[src/rtl/byte_packer.sv]
`default_nettype none
// ============================================================================
// Module   : byte_packer
// Brief    : Packs a stream of bytes into 16-bit words with ready/valid
//            handshakes on both sides; a flush pads out a held half word.
// Revision : 1.0 - initial release
// ============================================================================
module byte_packer #(
    parameter int         HI_FIRST = 1,
    parameter logic [7:0] PAD      = 8'h00
) (
    input  logic        clk,
    input  logic        rst,
    input  logic [7:0]  in_data,
    input  logic        in_valid,
    output logic        in_ready,
    input  logic        flush,
    output logic [15:0] out_word,
    output logic        out_valid,
    input  logic        out_ready,
    output logic        out_padded,
    output logic [15:0] word_count
);

    localparam logic [1:0] c_empty = 2'd0;
    localparam logic [1:0] c_half  = 2'd1;
    localparam logic [1:0] c_full  = 2'd2;

    logic [1:0]  r_state;
    logic [7:0]  r_first;
    logic [15:0] r_word;
    logic        r_padded;
    logic [15:0] r_count;

    logic [1:0]  w_state_nxt;
    logic [7:0]  w_first_nxt;
    logic [15:0] w_word_nxt;
    logic        w_padded_nxt;
    logic [15:0] w_count_nxt;
    logic        w_in_xfer;
    logic        w_out_xfer;
    logic        w_out_valid;
    logic        w_in_ready;

    // First-accepted byte lands in the upper half only when HI_FIRST is set.
    function automatic logic [15:0] f_pack(input logic [7:0] first, input logic [7:0] second);
        return (HI_FIRST != 0) ? {first, second} : {second, first};
    endfunction

    assign w_out_valid = (r_state == c_full);
    // In FULL a new byte can only enter when the held word leaves this cycle.
    assign w_in_ready  = (r_state != c_full) | out_ready;
    assign w_in_xfer   = in_valid & w_in_ready;
    assign w_out_xfer  = w_out_valid & out_ready;

    always_ff @(posedge clk or posedge rst) begin
        if (rst) begin
            r_state  <= c_empty;
            r_first  <= 8'h00;
            r_word   <= 16'h0000;
            r_padded <= 1'b0;
            r_count  <= 16'h0000;
        end else begin
            r_state  <= w_state_nxt;
            r_first  <= w_first_nxt;
            r_word   <= w_word_nxt;
            r_padded <= w_padded_nxt;
            r_count  <= w_count_nxt;
        end
    end

    always_comb begin
        w_state_nxt  = r_state;
        w_first_nxt  = r_first;
        w_word_nxt   = r_word;
        w_padded_nxt = r_padded;
        w_count_nxt  = w_out_xfer ? (r_count + 16'd1) : r_count;

        case (r_state)
            c_empty: begin
                if (w_in_xfer) begin
                    w_first_nxt = in_data;
                    w_state_nxt = c_half;
                end
            end
            c_half: begin
                // A byte arriving together with flush wins; flush is dropped.
                if (w_in_xfer) begin
                    w_word_nxt   = f_pack(r_first, in_data);
                    w_padded_nxt = 1'b0;
                    w_state_nxt  = c_full;
                end else if (flush) begin
                    w_word_nxt   = f_pack(r_first, PAD);
                    w_padded_nxt = 1'b1;
                    w_state_nxt  = c_full;
                end
            end
            c_full: begin
                if (w_out_xfer) begin
                    if (w_in_xfer) begin
                        w_first_nxt = in_data;
                        w_state_nxt = c_half;
                    end else begin
                        w_state_nxt = c_empty;
                    end
                end
            end
            default: begin
                w_state_nxt = c_empty;
            end
        endcase
    end

    assign in_ready   = w_in_ready;
    assign out_valid  = w_out_valid;
    assign out_word   = r_word;
    assign out_padded = r_padded;
    assign word_count = r_count;

endmodule
`default_nettype wire

[config.mk]
export PLATFORM = ihp-sg13g2
export DESIGN_NAME = byte_packer
export DESIGN_NICKNAME = d
export VERILOG_FILES = /design/src/rtl/byte_packer.sv
export SDC_FILE = /design/constraint.sdc
export NUM_CORES = 1
export LEC_CHECK = 0
export ABC_AREA = 0
export BUFFER_PORTS_ARGS = -buffer_cell sg13g2_buf_2
export CORE_ASPECT_RATIO = 2
export CORE_UTILIZATION = 25
export CTS_BUF_LIST = sg13g2_buf_8 sg13g2_buf_16
export DETAILED_ROUTE_END_ITERATION = 16
export GPL_TIMING_DRIVEN = 0
export PLACE_DENSITY = 0.49
export SYNTH_ARGS = -nofsm -noshare
export SYNTH_HDL_FRONTEND = slang
export SYNTH_SLANG_ARGS = --single-unit
[constraint.sdc]
create_clock -name clk -period 1.1 [get_ports clk]
set_input_delay 0.055 -clock clk [delete_from_list [all_inputs] [get_ports clk]]
set_output_delay 0.055 -clock clk [all_outputs]
set_load 0.005 [all_outputs]
After elaboration in Yosys (flattened, before gate mapping)
Index checks and enable logic that the tools add are counted.

storage, ports and cells
  bits in writable memories = 0
  memories = 0
  bits in read-only memories = 0
  latch bits = 0
  input bits = 13
  flip-flop bits (word level) = 43

operators by class
  reduce and logical (&&, ||, !) cells = 6
  div/mod/pow operators = 0
  shift operators = 0
  muxes and demuxes = 13
  add/subtract/negate cells = 1
  order comparisons = 0
  eq/ne operators = 6
  multiply operators = 0
  bitwise logic cells = 3

operator list
  cell                                                              number
  16-bit two-way mux                                                2
  16-bit by 1-bit adder with 16-bit output (second input constant)  1
  8-bit two-way mux                                                 2
  8-bit case mux with 2 select lines                                1
  2-bit two-way mux                                                 4
  2-bit inequality test (second input constant)                     3
  2-bit case mux with 3 select lines                                1
  2-bit AND reduction                                               2
  2-bit nonzero test                                                2
  1-bit two-way mux                                                 3
  3-bit inequality test (second input constant)                     1
  3-bit AND reduction                                               1
  1-bit bitwise AND                                                 2
  2-bit by 1-bit == test with 1-bit output (second input constant)  1
  2-bit == test (second input constant)                             1
  2-bit zero test                                                   1
  1-bit OR                                                          1

Logic depth before layout (Yosys ltp)
Gate-level depths: netlist of the first run.

  depth after elaboration = 6
  gate-level depth with buffers = 6

Worst setup path after synthesis of the first run
OpenSTA, ideal clock, no wires.

  path kind = register to register
  start = register r_count[1] (netlist: word_count[1])
  end = register r_count[15] (netlist: word_count[15])
  stages on the path, launching flop included = 5
  data arrival time = 0.922 ns
  path slack = 0.055 ns
  buffers on the path = 0
  path through = dfrbpq_1 nand4_1 nor3_1 nand4_1 xnor2_1

on the way
  cells in the longest elaborated chain, start to end = 1

RTL lines
  what                                      RTL line  text
  from (decl)                               33        logic [15:0] r_count;
  from (signal assigned)                    68        r_count <= w_count_nxt;
  16-bit by 1-bit adder with 16-bit output  77        w_count_nxt = w_out_xfer ? (r_count + 16'd1) : r_count;

No other way between the ends.
A chain may end at the register's enable or synchronous reset.

Worst setup path after layout of the first run
  start = register r_count[0] (netlist: word_count[0])
  end = register r_count[8] (netlist: word_count[8])

Same word-level chain as after synthesis.

==> results.sh, run 1 <==
export IMPL_synthCells=134
export IMPL_ant_nets=0
export IMPL_path_cells="nand4_1 > buf_4 > nor4_2 > buf_2 > nand2_2 > xnor2_1"
export IMPL_p_switching_mw=0.913
export IMPL_dp_hpwl_um=4780
export IMPL_p_clk_frac=0.213
export IMPL_num_io_pins=48
export IMPL_gp_congestion=0.502
export IMPL_netlist_area_um2=3130
export IMPL_grt_pass1_vias=1288
export IMPL_cts_tree="built"
export IMPL_drtIter0Drc=54
export IMPL_wl_um=6290
export IMPL_maxSlewViolCount=0
export IMPL_worstSetupPathType="reg2reg"
export IMPL_ys_seq_area_frac=0.674
export IMPL_fin_crit_sh=0.956
export IMPL_max_freq_mhz=951
export IMPL_chipHeight_um=193
export IMPL_avgRoutedWirePerCell_um=29.8
export IMPL_dieArea_um2=22000
export IMPL_clockBufferDepth=2
export IMPL_route_metal4_wl_um=22
export IMPL_place_area_um2=3630
export IMPL_cts_root_buf="buf_8"
export IMPL_power_mw=4.81
export IMPL_synth_compound_area_frac=0.0376
export IMPL_fin_area_um2=3960
export IMPL_worstPathArrival_ps=1100
export IMPL_core_um2=12200
export IMPL_p_int_mw=3.89
export IMPL_ys_warn_count=1
export IMPL_clk_pin_slew_ps=30
export IMPL_skew_ps=1.79
export IMPL_vias=1187
export IMPL_max_stage_delay_ps=200
export IMPL_synth_top_area_share=0.674
export IMPL_synthSimpleGateAreaFrac=0.0935
export IMPL_rsz0062_at_grt="yes"
export IMPL_grt_antenna_before_repair=0
export IMPL_comb_power_share=0.169
export IMPL_io_buffer_count=47
export IMPL_diodes=0
export IMPL_syn2layout_area_growth_pct=26.6
export IMPL_seqPwrFrac=0.618
export IMPL_setup_viol_count_final=0
export IMPL_power_per_cell_area_nw_per_um2=1210
export IMPL_ir_drop_uv=9290
export IMPL_clkLatencyLatePin_ps=170
export IMPL_slowest_stage="nor4_2"
export IMPL_critPathCaptureType="flip-flop"
export IMPL_hold_class="in2reg"
export IMPL_cp_required_ps=1150
export IMPL_ys_ff_latch=43
export IMPL_yosysUniqueCellTypes=18
export IMPL_wl_metal2_um=3630
export IMPL_setup_tns_ps=0
export IMPL_status="complete, no violations"
export IMPL_synth_flop_cell="dfrbpq_1"
export IMPL_synth_xor_area_frac=0.0743
export IMPL_cts_made_buffers=9
export IMPL_worst_slack_ps=48.8
export IMPL_yosysMostFrequentCell="dfrbpq_1"
export IMPL_drt_pass1_iter_count=4
export IMPL_setup_worst_path_start_class="flip-flop"
export IMPL_initial_core_util=0.256
export IMPL_routed_via_density=5.63
export IMPL_drive_gt1_frac=0.341
export IMPL_p_leak_nw=536
export IMPL_grt_util_all_layers=0.0416
export IMPL_dieWidth_um=114
export IMPL_grt_pass1_wl_um=9210
export IMPL_drc=0
export IMPL_pre_cts_ws_ps=-211
export IMPL_grt_overflow=0
export IMPL_synth_comb_area_leader="simple AND/OR/NAND/NOR gates"
export IMPL_num_rows=41
export IMPL_p_sw_frac=0.190
export IMPL_syn_avg_cell_area_um2=23.3
export IMPL_wl_metal3_um=2640
export IMPL_htreeDepth=3
export IMPL_fin_util=0.325
export IMPL_syn_num_nets=147
export IMPL_tightest_slew_ps=258
export IMPL_final_min_clock_period_ps=1050
export IMPL_grt_max_degree=9
export IMPL_yosysTopAreaCell="dfrbpq_1"
export IMPL_synth_commonest_cells="dfrbpq_1, mux2_1, xnor2_1"
export IMPL_cap_violations=0
export IMPL_cts_sinks=43
export IMPL_crit_fanout=4
export IMPL_relSlewSlack=0.897
export IMPL_crit_buf_inv=2
export IMPL_synthMuxAreaShare=0.0929
export IMPL_finalHoldViolCount=0
export IMPL_critical_path_top_delay_family="simple AND/OR/NAND/NOR gates"
export IMPL_drv_fanout=0
export IMPL_taps=0
export IMPL_ys_top_cells_by_area="dfrbpq_1, mux2_1, xnor2_1, nand2_1, a22oi_1"
export IMPL_final_nets=221
[kinds of logic (layout without fill, tap and decap cells)]
logic type                after synthesis  in the layout
AOI/OAI and AO/OA                      11             11
and+or+nand+nor                        33             33
DFF                                    43             43
xor gates and xnor gates               16             16
muxes                                  16             16
buffers and inverters                  15             92
[state kept, by name, summed over array words and instances, names as in the netlist]
name and count:
out_padded 1, out_word 16, r_state 2, word_count 16, r_first 8
[stage by stage]
step | hold WS (ps) | instances
finish | 76.2 | 211
global route | 67.3 | 211
CTS | 66.0 | 208
detailed placement | 256 | 191
global placement | 254 | 181
floorplan | 170 | 134
[what timing repair did]
| action | CTS | global route |
|---|---|---|
| setup buffers | 4 | 3 |
| hold buffers | 0 | 0 |
| resized for setup | 1 | 11 |
| pin swaps | 2 | 5 |
| setup endpoints to repair | 19 | 25 |
[routing by layer]
| layer | track usage | vias up | share of wire |
|---|---|---|---|
| Metal2 | 0.108 | 538 | 0.58 |
| Metal4 | 0 | 0 | 0.0035 |
| Metal3 | 0.0631 | 10 | 0.42 |
| Metal1 | - | 639 | - |
| Metal5 | 0 | - | 0 |
[final cells by class]
type                    count  area, um^2
plain buffers               2        14.5
clock buffers               9         212
clock inverters             5        27.2
fillers                   796        8240
inverters                  12        65.3
multi-input cells          76         962
flip-flops and latches     43        2110
repair buffers             64         566
[worst reg2reg max path, stage by stage, from the launching register on]
cell and delay, ps:
dfrbpq_2 190, nand4_1 120, buf_4 110, nor4_2 200, buf_2 150, nand2_2 50
xnor2_1 90
[layout by cell type (no fill, tap or decap), drive strengths merged]
cell type,netlist,routed
buf,3,75
dfrbpq,43,43
inv,12,17
mux2,16,16
xnor2,13,13
nand2,12,12
a22oi,8,8
nand4,5,5
nor2,4,4
nand2b,3,3
nand3,3,3
xor2,3,3
and2,2,2
a21oi,2,2
nor3,2,2
nor2b,1,1
a21o,1,1
nor4,1,1
[path summary, 6_finish.rpt]
kind	startpoint	slack, ps	to	depth (start not counted)
setup / recovery	word_count[0]	50	word_count[8]	6
min in group asynchronous	rst	240	word_count[4]	3
setup reg to reg	word_count[0]	50	word_count[8]	6
hold / removal	flush	80	out_padded	3
hold reg to reg	word_count[15]	280	word_count[15]	1
max in group asynchronous	rst	370	out_word[13]	5
[power groups by stage]
stage	sequential, mW	clock, mW	combinational (mW)
2_1_floorplan	2.96	0	0.365
3_3_place_gp	3.00	0	0.772
3_5_place_dp	2.99	0	0.803
4_1_cts	2.98	1.06	0.808
5_1_grt	3.02	1.11	0.915
6_report	2.97	1.02	0.812
Note: power is estimated with default switching activity, not from simulation.
==> inputs of run 2 (changes only) <==
CORE_MARGIN = 25   (was not set)
==> results.sh, run 2 (synthesis gave the netlist of run 1 again) <==
export IMPL_status="complete, no violations"
export IMPL_worst_slack_ps=82.7
export IMPL_final_cell_mix="buf_2, dfrbpq_1, inv_1"
export IMPL_cp_depth=6
export IMPL_route_metal4_wl_um=219
export IMPL_r2r_slack_ps=80
export IMPL_drv_fanout=0
export IMPL_cp_required_ps=1160
export IMPL_core_um2=12100
export IMPL_r2r_cells=6
export IMPL_critPathCaptureType="flip-flop"
export IMPL_grt_antenna_before_repair=0
export IMPL_worstSetupPathType="reg2reg"
export IMPL_finalHoldViolCount=0
export IMPL_maxSlewViolCount=0
export IMPL_ir_drop_uv=8300
export IMPL_max_freq_mhz=983
export IMPL_setup_worst_path_start_class="flip-flop"
export IMPL_grt_util_all_layers=0.0360
export IMPL_p_leak_nw=527
export IMPL_vias=1169
export IMPL_gp_congestion=0.481
export IMPL_cts_tree="built"
export IMPL_io_buffer_count=47
export IMPL_path_cells="nand2b_1 > nor4_2 > buf_2 > buf_1 > nand2_1 > xnor2_1"
export IMPL_cts_root_buf="buf_8"
export IMPL_power_mw=4.81
export IMPL_power_per_cell_area_nw_per_um2=1220
export IMPL_hold_class="in2reg"
export IMPL_diodes=0
export IMPL_tightest_slew_ps=240
export IMPL_routed_via_density=5.57
export IMPL_crit_fanout=6
export IMPL_critical_path_top_delay_family="simple AND/OR/NAND/NOR gates"
export IMPL_grt_pass1_vias=1294
export IMPL_slowest_stage="dfrbpq_1"
export IMPL_crit_buf_inv=2
export IMPL_final_min_clock_period_ps=1020
export IMPL_initial_core_util=0.258
export IMPL_avgRoutedWirePerCell_um=31.2
export IMPL_ant_nets=0
export IMPL_drive_gt1_frac=0.333
export IMPL_drc=0
export IMPL_setup_viol_count_final=0
export IMPL_clk_pin_slew_ps=30
export IMPL_setup_tns_ps=0
export IMPL_drtIter0Drc=76
export IMPL_dieArea_um2=26900
export IMPL_num_rows=41
export IMPL_relSlewSlack=0.904
export IMPL_pre_cts_ws_ps=-186
export IMPL_cts_sinks=43
export IMPL_clockBufferDepth=2
export IMPL_multi_input_area_um2=951
export IMPL_htreeDepth=3
export IMPL_drt_pass1_iter_count=4
export IMPL_regArea_um2=2110
export IMPL_taps=0
export IMPL_clkLatencyLatePin_ps=170
export IMPL_grt_pass1_wl_um=9720
export IMPL_syn2layout_area_growth_pct=26.5
export IMPL_final_common_cell="buf_2"
export IMPL_dp_hpwl_um=5180
export IMPL_num_io_pins=48
export IMPL_wl_metal2_um=3610
export IMPL_hold_depth=3
export IMPL_final_nets=220
export IMPL_fin_crit_sh=0.925
export IMPL_skew_ps=1.28
export IMPL_grt_overflow=0
export IMPL_wl_um=6560
export IMPL_max_stage_delay_ps=210
export IMPL_grt_max_degree=9
export IMPL_cap_violations=0
export IMPL_fillers=814
export IMPL_worstPathArrival_ps=1070
export IMPL_cts_made_buffers=9
export IMPL_wl_metal3_um=2730
export IMPL_dieWidth_um=129
export IMPL_chipHeight_um=208
export IMPL_rsz0062_at_grt="yes"
==> run 2: changes by cell type in the layout (fill, tap and decap cells not counted) <==
cell	before	now
buf_1	13	11
buf_2	52	51
buf_4	1	3
nand2_1	9	12
nand2_2	3	0
==> run 2: path summary, 6_finish.rpt <==
kind,end,from
hold reg to reg,word_count[15],word_count[15]
hold / removal,out_padded,flush
min in group asynchronous,word_count[6],rst
setup / recovery,word_count[8],r_state[1]
max in group asynchronous,word_count[4],rst
setup reg to reg,word_count[8],r_state[1]
==> run 2: final cells by class <==
type / count / share of cell area
Buffer: 3 / 0.00780
Inverter: 12 / 0.0165
Sequential cell: 43 / 0.534
Clock buffer: 9 / 0.0537
Multi-Input combinational cell: 76 / 0.240
Clock inverter: 5 / 0.00688
Timing Repair Buffer: 62 / 0.140
==> run 2: report_power, final <==
part | internal, mW | switching (mW)
sequential | 2.80 | 0.191
combinational | 0.473 | 0.323
clock | 0.614 | 0.410
total | 3.89 | 0.924
==> run 2: routing by layer <==
layer,up-vias,part of all wire,track usage
Metal1,634,-,-
Metal2,522,0.55,0.0963
Metal3,13,0.42,0.0513
Metal4,0,0.033,0.00156
Metal5,-,0,0
==> run 2: through the flow <==
stage	hold slack, ps	area, um^2	utilization	cells
after detailed placement	254	3630	0.299	191
after floorplan	170	3130	-	134
final	76.9	3950	0.326	210
after CTS	64.2	3930	0.324	209
after global placement	245	3550	0.293	181
after global routing	59.6	3950	0.326	210
==> run 2: what timing repair did <==
action                     CTS  global route
pin swaps                    2             4
resized for setup            6             7
setup buffers                4             1
hold buffers                 0             0
setup endpoints to repair   19            20
==> run 2: tightest hold or removal path: stages <==
cell and delay [ps]:
buf_2 60, a21oi_1 70, nor2_1 30
==> inputs of run 3 (changes only) <==
CELL_PAD_IN_SITES_DETAIL_PLACEMENT = 1   (was not set)
CELL_PAD_IN_SITES_GLOBAL_PLACEMENT = 2   (was not set)
PLACE_DENSITY = 0.63   (was 0.49)
==> results.sh, run 3 (synthesis gave the netlist of run 1 again) <==
export IMPL_diodes=0
export IMPL_ir_drop_uv=3830
export IMPL_core_um2=12100
export IMPL_critPathLaunch="word_count[0]"
export IMPL_drtIter0Drc=48
export IMPL_num_io_pins=48
export IMPL_worstPathArrival_ps=1090
export IMPL_clkLatencyLatePin_ps=170
export IMPL_taps=0
export IMPL_r2r_start="word_count[0]"
export IMPL_dp_hpwl_um=5430
export IMPL_r2r_slack_ps=60
export IMPL_final_cell_mix="buf_2, dfrbpq_1, inv_1"
export IMPL_power_per_cell_area_nw_per_um2=1220
export IMPL_worstSetupPathType="reg2reg"
export IMPL_finalHoldViolCount=0
export IMPL_initial_core_util=0.258
export IMPL_vias=1160
export IMPL_hold_class="in2reg"
export IMPL_cp_depth=6
export IMPL_fillers=843
export IMPL_crit_buf_inv=3
export IMPL_slowest_stage="dfrbpq_2"
export IMPL_setup_viol_count_final=0
export IMPL_grt_pass1_vias=1271
export IMPL_htreeDepth=3
export IMPL_crit_fanout=4
export IMPL_cts_root_buf="buf_8"
export IMPL_rsz0062_at_grt="yes"
export IMPL_max_stage_delay_ps=190
export IMPL_dieWidth_um=129
export IMPL_maxSlewViolCount=0
export IMPL_skew_ps=2.00
export IMPL_drive_gt1_frac=0.349
export IMPL_grt_antenna_before_repair=0
export IMPL_gp_congestion=0.508
export IMPL_drv_fanout=0
export IMPL_drt_pass1_iter_count=3
export IMPL_critPathCapture="word_count[7]"
export IMPL_fin_cells=215
export IMPL_dp_cells=191
export IMPL_status="complete, no violations"
export IMPL_wl_um=6950
export IMPL_setup_worst_path_start_class="flip-flop"
export IMPL_final_nets=225
export IMPL_relSlewSlack=0.908
export IMPL_clockBufferDepth=2
export IMPL_syn2layout_area_growth_pct=28.1
export IMPL_r2r_end="word_count[7]"
export IMPL_multi_input_area_um2=962
export IMPL_avgRoutedWirePerCell_um=32.3
export IMPL_cts_tree="built"
export IMPL_path_cells="nand4_1 > buf_4 > nor4_2 > buf_2 > buf_1 > xor2_1"
export IMPL_grt_overflow=0
export IMPL_routed_via_density=5.40
export IMPL_cts_made_buffers=9
export IMPL_regArea_um2=2110
export IMPL_grt_pass1_wl_um=9880
export IMPL_chipHeight_um=208
export IMPL_cts_sinks=43
export IMPL_ant_nets=0
export IMPL_grt_max_degree=9
export IMPL_final_min_clock_period_ps=1040
export IMPL_cp_required_ps=1150
export IMPL_cap_violations=0
export IMPL_final_common_cell="buf_2"
export IMPL_r2r_cells=6
export IMPL_drc=0
export IMPL_dieArea_um2=26900
export IMPL_num_rows=41
export IMPL_max_freq_mhz=961
export IMPL_io_buffer_count=47
export IMPL_tightest_slew_ps=232
export IMPL_critPathCaptureType="flip-flop"
export IMPL_clk_pin_slew_ps=30
export IMPL_fin_crit_sh=0.946
export IMPL_grt_util_all_layers=0.0369
export IMPL_hold_path_startpoint="flush"
export IMPL_p_leak_nw=517
export IMPL_pre_cts_ws_ps=-202
export IMPL_worst_slack_ps=58.9
export IMPL_critical_path_top_delay_family="buffers and inverters"
run 3: changes by cell type in the layout (fill, tap and decap cells not counted):
cell	change
dfrbpq_1	-1
nand2_1	-3
buf_1	+4
nand2_2	+3
dfrbpq_2	+1
buf_2	+1
run 3: repair_timing:
action,4_1_cts,5_1_grt
pin swaps,1,6
resized for setup,6,12
setup buffers,3,7
hold buffers,0,0
setup endpoints to repair,18,21
run 3: worst min path at each step:
| stage | endpoint | slack, ps | depth (start not counted) |
|---|---|---|---|
| 5_1_grt | r_first[6] | 70 | 2 |
| 6_report | out_padded | 70 | 3 |
| 4_1_cts | r_first[7] | 70 | 2 |
| 3_5_place_dp | r_first[5] | 250 | 2 |
| 3_3_place_gp | out_padded | 250 | 3 |
| 2_1_floorplan | word_count[0] | 170 | 2 |
run 3: stage by stage:
step	setup TNS, ps	hold WS [ps]	instance area (um^2)	power, mW	util
after floorplan	0	170	3130	3.33	-
after global placement	-16580	252	3550	3.80	0.293
after detailed placement	-2410	254	3630	3.83	0.299
after CTS	0	67.7	3920	4.89	0.324
after global routing	-14.5	65.1	4000	5.09	0.330
final	0	74.7	4000	4.87	0.330
run 3: power breakdown:
group	internal (mW)	switching, mW
clock	0.614	0.409
combinational	0.500	0.383
sequential	2.80	0.169
run 3: area by class of cell:
type	count	area share
Sequential cell	43	0.528
Multi-Input combinational cell	76	0.240
Buffer	3	0.00770
Clock buffer	9	0.0530
Inverter	12	0.0163
Timing Repair Buffer	67	0.148
Clock inverter	5	0.00680
run 3: worst min-delay path, cell delays in order:
cell	delay, ps
buf_2	60
a21oi_1	70
nor2_1	30
run 3: metal layers:
metal | vias up | routed length, um | part of all wire | global-route usage
Metal2 | 512 | 4110 | 0.59 | 0.0993
Metal5 | - | 0 | 0 | 0
Metal3 | 2 | 2820 | 0.41 | 0.0532
Metal1 | 646 | - | - | -
Metal4 | 0 | 23 | 0.0033 | 0
